$ cat src/rtl/riscv_pkg.sv
// Shared RISC-V definitions for the EX stage: ALU operation codes, the EX
// sequencer state type and the memory-operation classifier.
package riscv_pkg;

    localparam logic [4:0] ALU_LW    = 5'd0;
    localparam logic [4:0] ALU_LUI   = 5'd1;
    localparam logic [4:0] ALU_AUIPC = 5'd2;
    localparam logic [4:0] ALU_SLL   = 5'd3;
    localparam logic [4:0] ALU_SRL   = 5'd4;
    localparam logic [4:0] ALU_SRA   = 5'd5;
    localparam logic [4:0] ALU_SLT   = 5'd6;
    localparam logic [4:0] ALU_SLTU  = 5'd7;
    localparam logic [4:0] ALU_XOR   = 5'd8;
    localparam logic [4:0] ALU_OR    = 5'd9;
    localparam logic [4:0] ALU_AND   = 5'd10;
    localparam logic [4:0] ALU_SB    = 5'd11;
    localparam logic [4:0] ALU_SH    = 5'd12;
    localparam logic [4:0] ALU_SW    = 5'd13;
    localparam logic [4:0] ALU_ADD   = 5'd14;
    localparam logic [4:0] ALU_SUB   = 5'd15;
    localparam logic [4:0] ALU_SLLI  = 5'd16;
    localparam logic [4:0] ALU_SRLI  = 5'd17;
    localparam logic [4:0] ALU_SRAI  = 5'd18;
    localparam logic [4:0] ALU_SLTI  = 5'd19;
    localparam logic [4:0] ALU_SLTIU = 5'd20;
    localparam logic [4:0] ALU_XORI  = 5'd21;
    localparam logic [4:0] ALU_ORI   = 5'd22;
    localparam logic [4:0] ALU_ANDI  = 5'd23;
    localparam logic [4:0] ALU_ADDI  = 5'd24;
    localparam logic [4:0] ALU_BEQ   = 5'd25;
    localparam logic [4:0] ALU_BNE   = 5'd26;
    localparam logic [4:0] ALU_BLT   = 5'd27;
    localparam logic [4:0] ALU_BGE   = 5'd28;
    localparam logic [4:0] ALU_BLTU  = 5'd29;
    localparam logic [4:0] ALU_BGEU  = 5'd30;
    localparam logic [4:0] ALU_JAL   = 5'd31;

    typedef enum logic [1:0] {RUN, MEM_WAIT, FLUSH, ERR} ex_state_t;

    // Only loads and stores touch data memory and therefore hold the EX stage.
    function automatic logic is_mem_op(input logic [4:0] op);
        return (op == ALU_LW) || (op == ALU_SB) || (op == ALU_SH) || (op == ALU_SW);
    endfunction

endpackage

$ cat src/rtl/ex_flow_ctrl.sv
// EX-stage sequencer: owns the PC, handshakes with ID, holds for data memory
// and flushes younger instructions after a taken branch or jump.
module ex_flow_ctrl
    import riscv_pkg::*;
#(
    parameter int              PC_W        = 32,
    parameter logic [PC_W-1:0] RESET_PC    = '0,
    parameter int              FLUSH_DEPTH = 2,
    parameter int              MEM_TIMEOUT = 15
) (
    input  logic            clk,
    input  logic            rst,
    input  logic            id_valid,
    output logic            id_ready,
    input  logic [4:0]      id_alu_operation,
    input  logic            ex_branch_flag,
    input  logic            ex_jump_flag,
    input  logic [PC_W-1:0] ex_aluout,
    input  logic [PC_W-1:0] ex_jump_addr,
    output logic            mem_req,
    input  logic            mem_ready,
    output logic            ex_fire,
    output logic            flush,
    output logic            stall,
    output logic [PC_W-1:0] pc,
    output logic            mem_err
);

    localparam logic [PC_W-1:0] PC_ONE    = {{(PC_W-1){1'b0}}, 1'b1};
    localparam bit              HAS_FLUSH = (FLUSH_DEPTH > 0);
    localparam logic [2:0]      FLUSH_INIT = 3'(FLUSH_DEPTH - 1);
    localparam logic [7:0]      WAIT_LAST  = 8'(MEM_TIMEOUT - 1);

    ex_state_t       r_state;
    logic [PC_W-1:0] r_pc;
    logic [2:0]      r_flushCnt;
    logic [7:0]      r_waitCnt;
    logic            r_memReq;
    logic            r_flush;
    logic            r_memErr;

    logic w_isMem;
    logic w_redirect;
    logic w_runIssue;

    assign w_isMem    = is_mem_op(id_alu_operation);
    assign w_redirect = ex_jump_flag | ex_branch_flag;
    assign w_runIssue = (r_state == RUN) & id_valid & ~rst;

    assign id_ready = (r_state == RUN) & ~rst;
    assign stall    = (r_state == MEM_WAIT) & ~rst;
    assign ex_fire  = (w_runIssue & ~w_isMem) | ((r_state == MEM_WAIT) & mem_ready & ~rst);
    assign mem_req  = r_memReq;
    assign flush    = r_flush;
    assign pc       = r_pc;
    assign mem_err  = r_memErr;

    // Jump beats branch; memory ops ignore both flags and only advance the PC
    // once data memory answers.
    always_ff @(posedge clk) begin
        if (rst) begin
            r_state    <= RUN;
            r_pc       <= RESET_PC;
            r_flushCnt <= '0;
            r_waitCnt  <= '0;
            r_memReq   <= 1'b0;
            r_flush    <= 1'b0;
            r_memErr   <= 1'b0;
        end else begin
            unique case (r_state)
                RUN: begin
                    if (id_valid) begin
                        if (w_isMem) begin
                            r_state   <= MEM_WAIT;
                            r_memReq  <= 1'b1;
                            r_waitCnt <= '0;
                        end else begin
                            if (ex_jump_flag)        r_pc <= ex_jump_addr;
                            else if (ex_branch_flag) r_pc <= ex_aluout;
                            else                     r_pc <= r_pc + PC_ONE;
                            if (w_redirect && HAS_FLUSH) begin
                                r_state    <= FLUSH;
                                r_flush    <= 1'b1;
                                r_flushCnt <= FLUSH_INIT;
                            end
                        end
                    end
                end
                MEM_WAIT: begin
                    if (mem_ready) begin
                        r_memReq <= 1'b0;
                        r_pc     <= r_pc + PC_ONE;
                        r_state  <= RUN;
                    end else if (r_waitCnt == WAIT_LAST) begin
                        r_state  <= ERR;
                        r_memErr <= 1'b1;
                        r_memReq <= 1'b0;
                    end else begin
                        r_waitCnt <= r_waitCnt + 8'd1;
                    end
                end
                FLUSH: begin
                    if (r_flushCnt == 3'd0) begin
                        r_flush <= 1'b0;
                        r_state <= RUN;
                    end else begin
                        r_flushCnt <= r_flushCnt - 3'd1;
                    end
                end
                ERR: begin
                    r_state <= ERR;
                end
                default: r_state <= ERR;
            endcase
        end
    end

endmodule

$ cat config.mk
export PLATFORM = asap7
export DESIGN_NAME = ex_flow_ctrl
export DESIGN_NICKNAME = d
export VERILOG_FILES = /design/src/rtl/riscv_pkg.sv /design/src/rtl/ex_flow_ctrl.sv
export SDC_FILE = /design/constraint.sdc
export NUM_CORES = 1
export LEC_CHECK = 0
export BUFFER_PORTS_ARGS = -buffer_cell BUFx4_ASAP7_75t_R
export CORE_MARGIN = 3
export CORE_UTILIZATION = 50
export CORNER = WC
export CTS_BUF_LIST = BUFx4_ASAP7_75t_R
export CTS_CLUSTER_DIAMETER = 8
export DETAILED_ROUTE_END_ITERATION = 6
export GPL_TIMING_DRIVEN = 0
export PLACE_DENSITY_LB_ADDON = 0.2
export SLEW_MARGIN = 20
export SYNTH_ARGS = -nofsm -noshare
export SYNTH_HDL_FRONTEND = slang
export SYNTH_SLANG_ARGS = --single-unit
$ cat constraint.sdc
# times in ps, capacitances in fF
create_clock -name clk -period 520 [get_ports clk]
set_clock_uncertainty 5 [all_clocks]
set_input_delay 156 -clock clk [delete_from_list [all_inputs] [get_ports clk]]
set_output_delay 156 -clock clk [all_outputs]
set_load 2 [all_outputs]
==> tab_implementation.tex, run 1 <==
\begin{tabular}{lr}
\hline
Metric & Value \\
\hline
\multicolumn{2}{l}{\textbf{Place}} \\
Last weighted congestion value of the routability-driven placer & 0.566 \\
Half-perimeter wire length after placement & 1.30 mm \\
Placed instance area & 65.0 um2 \\
Quantity of I/O buffers inserted on ports & 111 \\
\multicolumn{2}{l}{\textbf{Synth}} \\
Sequential element share of the synthesized area & 0.271 \\
Syn\_area\_per\_cell & 0.114 um2 \\
Post-Synthesis Cell Area & 51.6 um2 \\
Most instantiated flip-flop cell in the synthesis netlist & DFFHQNx1\_ASAP7\_75t\_R \\
Net count after synthesis & 526 \\
Flops \& latches, synth & 48 \\
Distinct cell type count after synthesis & 30 \\
Post-synthesis cell count & 451 \\
Fraction of registers with async set/reset & 0 \\
Ys Warns & 1 \\
\multicolumn{2}{l}{\textbf{Routing}} \\
Drt initial violations & 116 \\
Vias per Instance & 7.37 \\
Drt first pass iters & 4 \\
Count of vias placed by the detailed router & 4915 \\
Final routed wirelength across all metal layers & 1.66 mm \\
Post-route ant nets & 0 \\
Total DRC errors in the routed layout & 0 \\
WL per Instance & 2.48 um \\
\multicolumn{2}{l}{\textbf{Clocking}} \\
Htree depth & 2 \\
Cts-stage hold buffer count & 0 \\
Clock insertion delay at the later pin of the skew report & 83 ps \\
Library cell used as clock root buffer & BUFx4\_ASAP7\_75t\_R \\
Total number of clock tree sinks & 48 \\
Clock tree buffer depth & 2 \\
CTS tree & done \\
TritonCTS buffer count & 5 \\
Reg clk slew, reported paths & 40 ps \\
\multicolumn{2}{l}{\textbf{Layout}} \\
Fraction of layout cells with a size suffix above 1 & 0.418 \\
Antenna diodes & 0 \\
Area taken by multi-input logic gates & 32.2 um2 \\
Filler Cell Count & 570 \\
Area of all placed cells without fillers & 68.5 um2 \\
Post-layout nets & 670 \\
Util after Layout & 0.697 \\
Flip-flop and latch area & 14.0 um2 \\
Area growth syn-to-layout & 32.8\% \\
\multicolumn{2}{l}{\textbf{Power and ir drop}} \\
Leakage power figure & 895 nW \\
Power Dens Cells & 3320 mW/mm2 \\
Worst vdd rail ir drop & 0.00143 V \\
\multicolumn{2}{l}{\textbf{Timing}} \\
Hold violation count in the final report & 0 \\
Max-slew violation total from the final report & 0 \\
Final-layout setup total negative slack & -22.8 ps \\
Transition at the pin with the smallest max-transition slack & 124 ps \\
Setup slack after layout & -22.8 ps \\
Final setup violation count & 1 \\
Final worst-path cycle share & 1.04 \\
Hold\_ws & 74.1 ps \\
Worst max-slew margin expressed relative to the limit & 0.611 \\
Final Critical Period & 543 ps \\
RSZ-0062 raised after global routing & yes \\
Highest Clock Rate & 1840 MHz \\
\multicolumn{2}{l}{\textbf{Worst hold path}} \\
Hold path startpoint & r\_flushCnt[2] \\
Cell depth of the worst min-delay path & 1 \\
Type of the tightest min-delay check & register to register \\
Endpoint, Worst Hold & r\_flushCnt[2] \\
\multicolumn{2}{l}{\textbf{Critical path}} \\
Slowest stage delay, CP & 43 ps \\
Reg-to-Reg End & pc[26] \\
Launch point of the worst path & id\_alu\_operation[0] \\
Kind of end point of the critical path & output pin \\
Slowest-stage cell, CP & OR3x1\_ASAP7\_75t\_R \\
FF-to-FF setup slack & 5 ps \\
Worst flop-to-flop path startpoint & pc[12] \\
List of cells traversed by the critical path & BUFx12f -> OR3x1 -> AO21x1 -> AOI21x1 -> AOI21x1 -> AND2x4 -> BUFx6f \\
Startpoint-to-endpoint class of the critical path & input pin to output pin \\
Data arrival time of the worst path & 382 ps \\
Kind of start point of the critical path & input pin \\
Crit-path max FO & 2 \\
WP data required & 359 ps \\
Cell type with the highest occurrence count on the critical path & AOI21x1\_ASAP7\_75t\_R \\
Depth of the worst register-to-register path & 8 \\
\multicolumn{2}{l}{\textbf{Global routing}} \\
Maximum number of pins on one net before global-route repair & 14 \\
Number of global-route vias before repair & 4476 \\
Overflow left after global routing & 0 \\
Combined global-route utilization of all metal layers & 0.0719 \\
First-pass GRT wire length & 2.42 mm \\
\multicolumn{2}{l}{\textbf{Floorplan}} \\
Die extent in x & 16.2 um \\
Initial core utilization & 0.525 \\
Die Outline Area & 261 um2 \\
Core Rows & 36 \\
Die H & 16.2 um \\
Count of boundary I/O pins & 113 \\
Core box area & 98.2 um2 \\
\multicolumn{2}{l}{\textbf{Run status}} \\
Run status & complete, but fails checks \\
Failing checks & setup timing \\
\multicolumn{2}{l}{\textbf{Job}} \\
Number of maximum-capacitance constraint violations & 0 \\
\hline
\end{tabular}
flip-flops by register name (all words and copies together), names as in the netlist:
name	count
r_state	2
flush	1
r_flushCnt	3
r_waitCnt	8
mem_err	1
pc	32
mem_req	1
kinds of logic after synthesis:
| logic type | after synthesis | synth area share |
|---|---|---|
| buffers and inverters | 99 | 0.109 |
| flip-flops | 48 | 0.271 |
| XOR/XNOR | 2 | 0.00622 |
| AO/OA/AOI/OAI | 165 | 0.365 |
| AND/OR/NAND/NOR | 137 | 0.248 |
metrics by stage:
stage          total power [mW]  setup WS, ps  std cells
2_1_floorplan             0.151         -22.8        451
3_3_place_gp              0.180          -134        634
3_5_place_dp              0.181          -135        634
4_1_cts                   0.226         -19.6        659
5_1_grt                   0.234         -29.1        667
6_report                  0.227         -22.8        667
cells in the final DEF, fill, tap and decap left out, types with 2 or more instances in the layout:
cell type / instances
AO221x1_ASAP7_75t_R: 5
BUFx4_ASAP7_75t_R: 113
AO22x1_ASAP7_75t_R: 36
OA21x2_ASAP7_75t_R: 20
OR5x1_ASAP7_75t_R: 3
OR2x2_ASAP7_75t_R: 17
BUFx6f_ASAP7_75t_R: 4
AND4x1_ASAP7_75t_R: 4
NAND2x1_ASAP7_75t_R: 35
OR4x1_ASAP7_75t_R: 17
INVx1_ASAP7_75t_R: 55
AND2x2_ASAP7_75t_R: 9
NOR3x1_ASAP7_75t_R: 4
AOI211x1_ASAP7_75t_R: 2
BUFx3_ASAP7_75t_R: 3
NOR2x1_ASAP7_75t_R: 12
OAI21x1_ASAP7_75t_R: 6
AND2x4_ASAP7_75t_R: 2
AND3x1_ASAP7_75t_R: 8
AOI21x1_ASAP7_75t_R: 21
INVx2_ASAP7_75t_R: 2
AO21x1_ASAP7_75t_R: 41
DFFHQNx1_ASAP7_75t_R: 48
OA211x2_ASAP7_75t_R: 9
INVx3_ASAP7_75t_R: 2
BUFx12f_ASAP7_75t_R: 2
BUFx2_ASAP7_75t_R: 61
AO32x1_ASAP7_75t_R: 21
AOI221x1_ASAP7_75t_R: 3
OR3x1_ASAP7_75t_R: 22
per-layer routing:
| metal | GRT usage | up-vias | wire [um] |
|---|---|---|---|
| M7 | 0 | - | 0 |
| M6 | 0 | 0 | 0 |
| M5 | 0.0340 | 2 | 127 |
| M4 | 0.0451 | 72 | 275 |
| M3 | 0.132 | 400 | 715 |
| M2 | 0.143 | 2540 | 538 |
| M1 | - | 1901 | - |
what timing repair did:
item | CTS | global route
endpoints found under the setup margin | 8 | 3
resized for setup | 22 | 3
setup buffers | 18 | 9
pin swaps | 6 | 6
critical path, delay by kind of cell:
family | cells | cell delay (ps)
AOI/OAI and AO/OA | 3 | 97
buffers and inverters | 2 | 46
and+or+nand+nor | 2 | 81
power by group:
part	internal (mW)	total, mW	leakage [nW]	switching (mW)
Combinational	0.0453	0.0842	758	0.0381
Clock	0.0167	0.0432	10.6	0.0264
Sequential	0.0939	0.0998	127	0.00578
synth_stat cells, types with 12 or more instances:
library cell / count / share of area
OR2x2_ASAP7_75t_R: 17 / 0.029
DFFHQNx1_ASAP7_75t_R: 48 / 0.27
AO21x1_ASAP7_75t_R: 41 / 0.070
OA21x2_ASAP7_75t_R: 20 / 0.040
OR3x1_ASAP7_75t_R: 22 / 0.037
AOI21x1_ASAP7_75t_R: 21 / 0.048
NOR2x1_ASAP7_75t_R: 12 / 0.020
OR4x1_ASAP7_75t_R: 17 / 0.034
NAND2x1_ASAP7_75t_R: 36 / 0.061
AO22x1_ASAP7_75t_R: 36 / 0.092
INVx1_ASAP7_75t_R: 58 / 0.049
BUFx2_ASAP7_75t_R: 38 / 0.054
AO32x1_ASAP7_75t_R: 21 / 0.048
worst max-delay path by stage:
| stage | to | cells past startpoint |
|---|---|---|
| detailed placement | ex_fire | 7 |
| finish | ex_fire | 7 |
| global placement | ex_fire | 7 |
| global route | ex_fire | 7 |
| CTS | ex_fire | 7 |
| floorplan | ex_fire | 5 |
layout make-up:
cell class / instances / area share
clock inverter: 1 / 0.000852
buffer: 40 / 0.0456
timing repair buffer: 138 / 0.201
inverter: 58 / 0.0381
tap: 72 / 0.0307
clock buffer: 6 / 0.00895
multi-input combinational: 304 / 0.471
sequential: 48 / 0.204
Note: power is estimated with default switching activity, not from simulation.
==> run 2: changes to the inputs <==
==> constraint.sdc (replaced) <==
# times in ps, capacitances in fF
create_clock -name clk -period 520 [get_ports clk]
set_clock_uncertainty 5 [all_clocks]
set_input_delay 52 -clock clk [delete_from_list [all_inputs] [get_ports clk]]
set_output_delay 52 -clock clk [all_outputs]
set_load 2 [all_outputs]
==> run 2 against run 1 <==
Net effect:
- die area is the same
- worst setup slack better by 31 ps
- largest power group unchanged
- design area is 2.0% lower
- register-to-register slack better by 3 ps
- final cell count down 1.2%
- global-route usage increased by 0.053 points
- utilization shrank 1.4 points
- the run now ends clean
- first-iteration DRC count rose by 21%
- critical path type is now register to register
==> tab_implementation.tex, run 2 (synthesized netlist as in run 1, its figures left out) <==
\begin{tabular}{lr}
\hline
Metric & Value \\
\hline
\multicolumn{2}{l}{\textbf{Global routing}} \\
Combined global-route utilization of all metal layers & 0.0725 (was 0.0719) \\
First-pass GRT wire length & 2.44 mm (was 2.42 mm) \\
Overflow left after global routing & 0 (unchanged) \\
Number of global-route vias before repair & 4486 (was 4476) \\
Maximum number of pins on one net before global-route repair & 16 (was 14) \\
\multicolumn{2}{l}{\textbf{Routing}} \\
Post-route ant nets & 0 (unchanged) \\
Vias per Instance & 7.41 (was 7.37) \\
Drt initial violations & 140 (was 116) \\
WL per Instance & 2.48 um (about the same) \\
Total DRC errors in the routed layout & 0 (unchanged) \\
Count of vias placed by the detailed router & 4886 (was 4915) \\
Final routed wirelength across all metal layers & 1.63 mm (was 1.66 mm) \\
Drt first pass iters & 5 (was 4) \\
\multicolumn{2}{l}{\textbf{Worst hold path}} \\
Type of the tightest min-delay check & input pin to register (was register to register) \\
\multicolumn{2}{l}{\textbf{Power and ir drop}} \\
Internal cell power & 152 uW (was 156 uW) \\
Power Dens Cells & 3360 mW/mm2 (was 3320 mW/mm2) \\
Worst vdd rail ir drop & 0.00141 V (was 0.00143 V) \\
Register share of total power & 0.441 (was 0.439) \\
Switching share of total power & 0.323 (was 0.310) \\
Leakage power figure & 869 nW (was 895 nW) \\
Power, Total & 225 uW (was 227 uW) \\
Gate power share & 0.354 (was 0.371) \\
Clock share of power & 0.205 (was 0.190) \\
Switch Pwr & 72.7 uW (was 70.3 uW) \\
\multicolumn{2}{l}{\textbf{Critical path}} \\
Slowest-stage cell, CP & DFFHQNx1\_ASAP7\_75t\_R (was OR3x1\_ASAP7\_75t\_R) \\
Slowest stage delay, CP & 92 ps (was 43 ps) \\
Kind of start point of the critical path & register (was input pin) \\
Startpoint-to-endpoint class of the critical path & register to register (was input pin to output pin) \\
List of cells traversed by the critical path & OR5x1 -> BUFx3 -> OR4x1 -> OR3x1 -> BUFx6f -> OR4x1 -> AO21x1 -> AO32x1 -> BUFx3 (was BUFx12f -> OR3x1 -> AO21x1 -> AOI21x1 -> AOI21x1 -> AND2x4 -> BUFx6f) \\
Kind of end point of the critical path & register (was output pin) \\
WP data required & 607 ps (was 359 ps) \\
Crit-path max FO & 6 (was 2) \\
Data arrival time of the worst path & 599 ps (was 382 ps) \\
\multicolumn{2}{l}{\textbf{Floorplan}} \\
Die extent in x & 16.2 um (unchanged) \\
Die H & 16.2 um (unchanged) \\
Die Outline Area & 261 um2 (unchanged) \\
Initial core utilization & 0.525 (unchanged) \\
Count of boundary I/O pins & 113 (unchanged) \\
Core Rows & 36 (unchanged) \\
Core box area & 98.2 um2 (unchanged) \\
\multicolumn{2}{l}{\textbf{Layout}} \\
Filler Cell Count & 554 (was 570) \\
Area taken by multi-input logic gates & 32.0 um2 (was 32.2 um2) \\
Antenna diodes & 0 (unchanged) \\
Highest-count cells in the layout ignoring fill and taps & 116 x BUFx4\_ASAP7\_75t\_R, 57 x INVx1\_ASAP7\_75t\_R, 52 x BUFx2\_ASAP7\_75t\_R, 48 x DFFHQNx1\_ASAP7\_75t\_R, 41 x AO21x1\_ASAP7\_75t\_R (was 113 x BUFx4\_ASAP7\_75t\_R, 61 x BUFx2\_ASAP7\_75t\_R, 55 x INVx1\_ASAP7\_75t\_R, 48 x DFFHQNx1\_ASAP7\_75t\_R, 41 x AO21x1\_ASAP7\_75t\_R) \\
Area of all placed cells without fillers & 67.1 um2 (was 68.5 um2) \\
Max FFs per register & 32 (unchanged) \\
Area growth syn-to-layout & 30.1\% (was 32.8\%) \\
Fraction of layout cells with a size suffix above 1 & 0.405 (was 0.418) \\
Post-layout nets & 661 (was 670) \\
Flip-flop and latch area & 14.0 um2 (unchanged) \\
Commonest non-fill, non-tap cell in the layout & BUFx4\_ASAP7\_75t\_R (unchanged) \\
\multicolumn{2}{l}{\textbf{Timing}} \\
Setup slack after layout & 7.78 ps (was -22.8 ps) \\
Max-slew violation total from the final report & 0 (unchanged) \\
Hold violation count in the final report & 0 (unchanged) \\
Final-layout setup total negative slack & 0 ps (was -22.8 ps) \\
Final setup violation count & 0 (was 1) \\
Highest Clock Rate & 1950 MHz (was 1840 MHz) \\
Hold\_ws & 4.16 ps (was 74.1 ps) \\
Final worst-path cycle share & 0.985 (was 1.04) \\
Final Critical Period & 512 ps (was 543 ps) \\
Worst max-slew margin expressed relative to the limit & 0.612 (was 0.611) \\
Transition at the pin with the smallest max-transition slack & 124 ps (about the same) \\
\multicolumn{2}{l}{\textbf{Job}} \\
Number of maximum-capacitance constraint violations & 0 (unchanged) \\
\multicolumn{2}{l}{\textbf{Place}} \\
Worst setup timing slack at the placement stage & -25.6 ps (was -135 ps) \\
Placed instance area & 65.0 um2 (unchanged) \\
Half-perimeter wire length after placement & 1.30 mm (about the same) \\
Last weighted congestion value of the routability-driven placer & 0.593 (was 0.566) \\
Quantity of I/O buffers inserted on ports & 111 (unchanged) \\
\multicolumn{2}{l}{\textbf{Run status}} \\
Run status & finished, final reports clean (was complete, but fails checks) \\
\multicolumn{2}{l}{\textbf{Clocking}} \\
Reg clk slew, reported paths & 46 ps (was 40 ps) \\
Clock tree buffer depth & 2 (unchanged) \\
Cts-stage hold buffer count & 0 (unchanged) \\
Clock insertion delay at the later pin of the skew report & 87 ps (was 83 ps) \\
Library cell used as clock root buffer & BUFx4\_ASAP7\_75t\_R (unchanged) \\
Htree depth & 2 (unchanged) \\
Total number of clock tree sinks & 48 (unchanged) \\
CTS tree & done (unchanged) \\
TritonCTS buffer count & 5 (unchanged) \\
\hline
\end{tabular}
## run 2: cell types whose count changed in the layout (fill, tap and decap cells not counted), moves of 2 or more
| cell | previous run | this run |
|---|---|---|
| BUFx2_ASAP7_75t_R | 61 | 52 |
| BUFx6f_ASAP7_75t_R | 4 | 1 |
| INVx1_ASAP7_75t_R | 55 | 57 |
| BUFx4_ASAP7_75t_R | 113 | 116 |
| BUFx3_ASAP7_75t_R | 3 | 5 |
| BUFx12f_ASAP7_75t_R | 2 | 0 |
## run 2: repair_timing
item / in CTS / in global routing
pin swaps: 1 / 2
gates resized for setup: 1 / 4
endpoints found under the setup margin: 6 / 14
setup buffers: 8 / 9
## run 2: stage by stage
stage / util / instances
floorplan: - / 451
global placement: 0.662 / 634
detailed placement: 0.662 / 634
CTS: 0.676 / 650
global route: 0.683 / 659
finish: 0.683 / 659
## run 2: layout make-up
| cell class | instances | share of cell area |
|---|---|---|
| inverter | 58 | 0.0380 |
| buffer | 41 | 0.0465 |
| timing repair buffer | 128 | 0.188 |
| clock inverter | 3 | 0.00326 |
| multi-input combinational | 304 | 0.477 |
| clock buffer | 5 | 0.00761 |
| sequential | 48 | 0.209 |
| tap | 72 | 0.0313 |
## run 2: layer usage
metal	up-vias	wire [um]	global-route usage
M3	376	739	0.138
M7	-	0	0
M6	0	0	0
M1	1884	-	-
M4	74	229	0.0382
M2	2552	543	0.146
M5	0	121	0.0311
## run 2: worst max-delay path, delay by kind of cell (launching register included)
kind                   cells  cell delay, ps
buffers and inverters      3              97
AOI/OAI and AO/OA          2              77
and+or+nand+nor            4             245
DFF                        1              92
## run 2: power by group through the flow
stage | combinational [mW] | sequential, mW | clock (mW)
2_1_floorplan | 0.0487 | 0.103 | 0
3_3_place_gp | 0.0763 | 0.104 | 0
3_5_place_dp | 0.0769 | 0.104 | 0
4_1_cts | 0.0790 | 0.0995 | 0.0456
5_1_grt | 0.0836 | 0.0998 | 0.0484
6_report | 0.0799 | 0.0994 | 0.0461
## run 2: path summary, 6_finish.rpt
| kind | from | endpoint | slack [ps] | cells after the start |
|---|---|---|---|---|
| setup / recovery | pc[2] | pc[26] | 8 | 9 |
| hold / removal | rst | pc[17] | 4 | 2 |
| setup reg to reg | pc[2] | pc[26] | 8 | 9 |
| hold reg to reg | r_flushCnt[2] | r_flushCnt[2] | 74 | 1 |
==> run 3: changes to the inputs <==
Settings changed: CORE_UTILIZATION 50 to 59.
Clock period 520 ps to 599 ps, I/O delays scaled along.
==> run 3 against run 2 <==
Net effect:
- worst setup slack improved by 30 ps
- clock power decreased by 13%
- sequential cell count unchanged
- design area decreased by 2.3%
- maximum frequency decreased by 8.8%
- sequential power decreased by 12%
- power decreased by 14%
- combinational power decreased by 16%
==> tab_implementation.tex, run 3 (synthesized netlist as in run 1, its figures left out) <==
\begin{tabular}{lr}
\hline
Metric & Value \\
\hline
\multicolumn{2}{l}{\textbf{Power and ir drop}} \\
Internal cell power & 132 uW (was 152 uW) \\
Worst vdd rail ir drop & 0.00125 V (was 0.00141 V) \\
Power Dens Cells & 2960 mW/mm2 (was 3360 mW/mm2) \\
Switch Pwr & 61.2 uW (was 72.7 uW) \\
Leakage power figure & 842 nW (was 869 nW) \\
Clock share of power & 0.206 (was 0.205) \\
Gate power share & 0.346 (was 0.354) \\
Register share of total power & 0.449 (was 0.441) \\
Switching share of total power & 0.315 (was 0.323) \\
\multicolumn{2}{l}{\textbf{Clocking}} \\
Clock tree buffer depth & 2 (unchanged) \\
CTS tree & done (unchanged) \\
TritonCTS buffer count & 5 (unchanged) \\
Cts-stage hold buffer count & 0 (unchanged) \\
Library cell used as clock root buffer & BUFx4\_ASAP7\_75t\_R (unchanged) \\
Htree depth & 2 (unchanged) \\
Cells resized by post-CTS repair & 0 (was 1) \\
Total number of clock tree sinks & 48 (unchanged) \\
Reg clk slew, reported paths & 44 ps (was 46 ps) \\
Post-CTS Setup Inserts & 0 (was 8) \\
Clock insertion delay at the later pin of the skew report & 86 ps (was 87 ps) \\
\multicolumn{2}{l}{\textbf{Floorplan}} \\
Core Rows & 33 (was 36) \\
Die H & 15.3 um (was 16.2 um) \\
Die extent in x & 15.3 um (was 16.2 um) \\
Initial core utilization & 0.623 (was 0.525) \\
Die Outline Area & 236 um2 (was 261 um2) \\
Core box area & 82.8 um2 (was 98.2 um2) \\
Count of boundary I/O pins & 113 (unchanged) \\
\multicolumn{2}{l}{\textbf{Worst hold path}} \\
Hold path startpoint & rst (unchanged) \\
Type of the tightest min-delay check & input pin to register (unchanged) \\
Cell depth of the worst min-delay path & 2 (unchanged) \\
\multicolumn{2}{l}{\textbf{Critical path}} \\
Worst flop-to-flop path startpoint & pc[4] (was pc[2]) \\
Kind of end point of the critical path & register (unchanged) \\
Data arrival time of the worst path & 643 ps (was 599 ps) \\
Slowest stage delay, CP & 104 ps (was 92 ps) \\
Startpoint-to-endpoint class of the critical path & register to register (unchanged) \\
WP data required & 680 ps (was 607 ps) \\
Launch point of the worst path & pc[4] (was pc[2]) \\
Number of logic stages on the critical path including buffering & 9 (unchanged) \\
Depth of the worst register-to-register path & 9 (unchanged) \\
Kind of start point of the critical path & register (unchanged) \\
Crit path buf inv count & 3 (unchanged) \\
Slowest-stage cell, CP & DFFHQNx1\_ASAP7\_75t\_R (unchanged) \\
Crit-path max FO & 8 (was 6) \\
Cell family contributing the most delay on the critical path & simple AND/OR/NAND/NOR gates (unchanged) \\
List of cells traversed by the critical path & OR5x1 -> BUFx3 -> OR4x1 -> OR3x1 -> BUFx6f -> OR4x1 -> AO21x1 -> AO32x1 -> BUFx3 (unchanged) \\
\multicolumn{2}{l}{\textbf{Routing}} \\
Drt initial violations & 96 (was 140) \\
Final routed wirelength across all metal layers & 1.60 mm (was 1.63 mm) \\
Count of vias placed by the detailed router & 4933 (was 4886) \\
Total DRC errors in the routed layout & 0 (unchanged) \\
Vias per Instance & 7.76 (was 7.41) \\
WL per Instance & 2.51 um (was 2.48 um) \\
Post-route ant nets & 0 (unchanged) \\
Drt first pass iters & 4 (was 5) \\
\multicolumn{2}{l}{\textbf{Global routing}} \\
Overflow left after global routing & 0 (unchanged) \\
Number of global-route vias before repair & 4520 (was 4486) \\
Maximum number of pins on one net before global-route repair & 15 (was 16) \\
First-pass GRT wire length & 2.36 mm (was 2.44 mm) \\
Combined global-route utilization of all metal layers & 0.0787 (was 0.0725) \\
\multicolumn{2}{l}{\textbf{Layout}} \\
Post-layout nets & 644 (was 661) \\
Util after Layout & 0.792 (was 0.683) \\
Fraction of layout cells with a size suffix above 1 & 0.384 (was 0.405) \\
Commonest non-fill, non-tap cell in the layout & BUFx4\_ASAP7\_75t\_R (unchanged) \\
Highest-count cells in the layout ignoring fill and taps & 117 x BUFx4\_ASAP7\_75t\_R, 58 x INVx1\_ASAP7\_75t\_R, 48 x DFFHQNx1\_ASAP7\_75t\_R, 41 x AO21x1\_ASAP7\_75t\_R, 38 x BUFx2\_ASAP7\_75t\_R (was 116 x BUFx4\_ASAP7\_75t\_R, 57 x INVx1\_ASAP7\_75t\_R, 52 x BUFx2\_ASAP7\_75t\_R, 48 x DFFHQNx1\_ASAP7\_75t\_R, 41 x AO21x1\_ASAP7\_75t\_R) \\
Area growth syn-to-layout & 27.2\% (was 30.1\%) \\
Filler Cell Count & 434 (was 554) \\
Antenna diodes & 0 (unchanged) \\
Max FFs per register & 32 (unchanged) \\
\multicolumn{2}{l}{\textbf{Timing}} \\
Hold violation count in the final report & 0 (unchanged) \\
Final Critical Period & 562 ps (was 512 ps) \\
Highest Clock Rate & 1780 MHz (was 1950 MHz) \\
Hold\_ws & 14.0 ps (was 4.16 ps) \\
Worst max-slew margin expressed relative to the limit & 0.599 (was 0.612) \\
Max-slew violation total from the final report & 0 (unchanged) \\
Transition at the pin with the smallest max-transition slack & 128 ps (was 124 ps) \\
Final worst-path cycle share & 0.938 (was 0.985) \\
Final setup violation count & 0 (unchanged) \\
Final-layout setup total negative slack & 0 ps (unchanged) \\
RSZ-0062 raised after global routing & no \\
\multicolumn{2}{l}{\textbf{Place}} \\
Half-perimeter wire length after placement & 1.30 mm (about the same) \\
Last weighted congestion value of the routability-driven placer & 0.585 (was 0.593) \\
Quantity of I/O buffers inserted on ports & 111 (unchanged) \\
\multicolumn{2}{l}{\textbf{Job}} \\
Number of maximum-capacitance constraint violations & 0 (unchanged) \\
\multicolumn{2}{l}{\textbf{Run status}} \\
Run status & finished, final reports clean (unchanged) \\
\hline
\end{tabular}
[run 3: changes by cell type in the layout (fill, tap and decap cells not counted), sizes merged]
cell / delta
BUF: -16
INV: -1
[run 3: cell type report]
cell class / instances / area, um2 / share of cell area
multi-input cells: 304 / 31.9 / 0.487
flip-flops and latches: 48 / 14.0 / 0.213
repair buffers: 111 / 11.3 / 0.173
plain buffers: 41 / 3.09 / 0.0471
inverters: 58 / 2.54 / 0.0387
well taps: 66 / 1.92 / 0.0294
clock buffers: 6 / 0.612 / 0.00934
clock inverters: 2 / 0.146 / 0.00222
[run 3: layer usage]
metal	wire length [um]	GRT usage
M7	0	0
M2	498	0.156
M6	0	0
M5	136	0.0384
M4	248	0.0415
M3	712	0.149
[run 3: power groups by stage]
stage | combinational [mW] | clock, mW | sequential [mW]
final | 0.0671 | 0.0399 | 0.0871
after global placement | 0.0658 | 0 | 0.0900
after detailed placement | 0.0667 | 0 | 0.0901
after global routing | 0.0702 | 0.0416 | 0.0874
after floorplan | 0.0423 | 0 | 0.0893
after CTS | 0.0670 | 0.0399 | 0.0870
[run 3: path summary, 6_finish.rpt]
check / end / slack (ps)
setup / recovery: pc[26] / 37
hold / removal: pc[17] / 14
setup reg to reg: pc[26] / 37
hold reg to reg: r_flushCnt[2] / 77
[run 3: per-stage QoR]
step	cells	instance area, um2	power (mW)	setup slack (ps)
detailed placement	628	64.8	0.157	52.3
global placement	628	64.8	0.156	54.1
CTS	636	65.6	0.194	44.7
floorplan	451	51.6	0.132	70.5
global route	636	65.6	0.199	21.5
finish	636	65.6	0.194	37.4
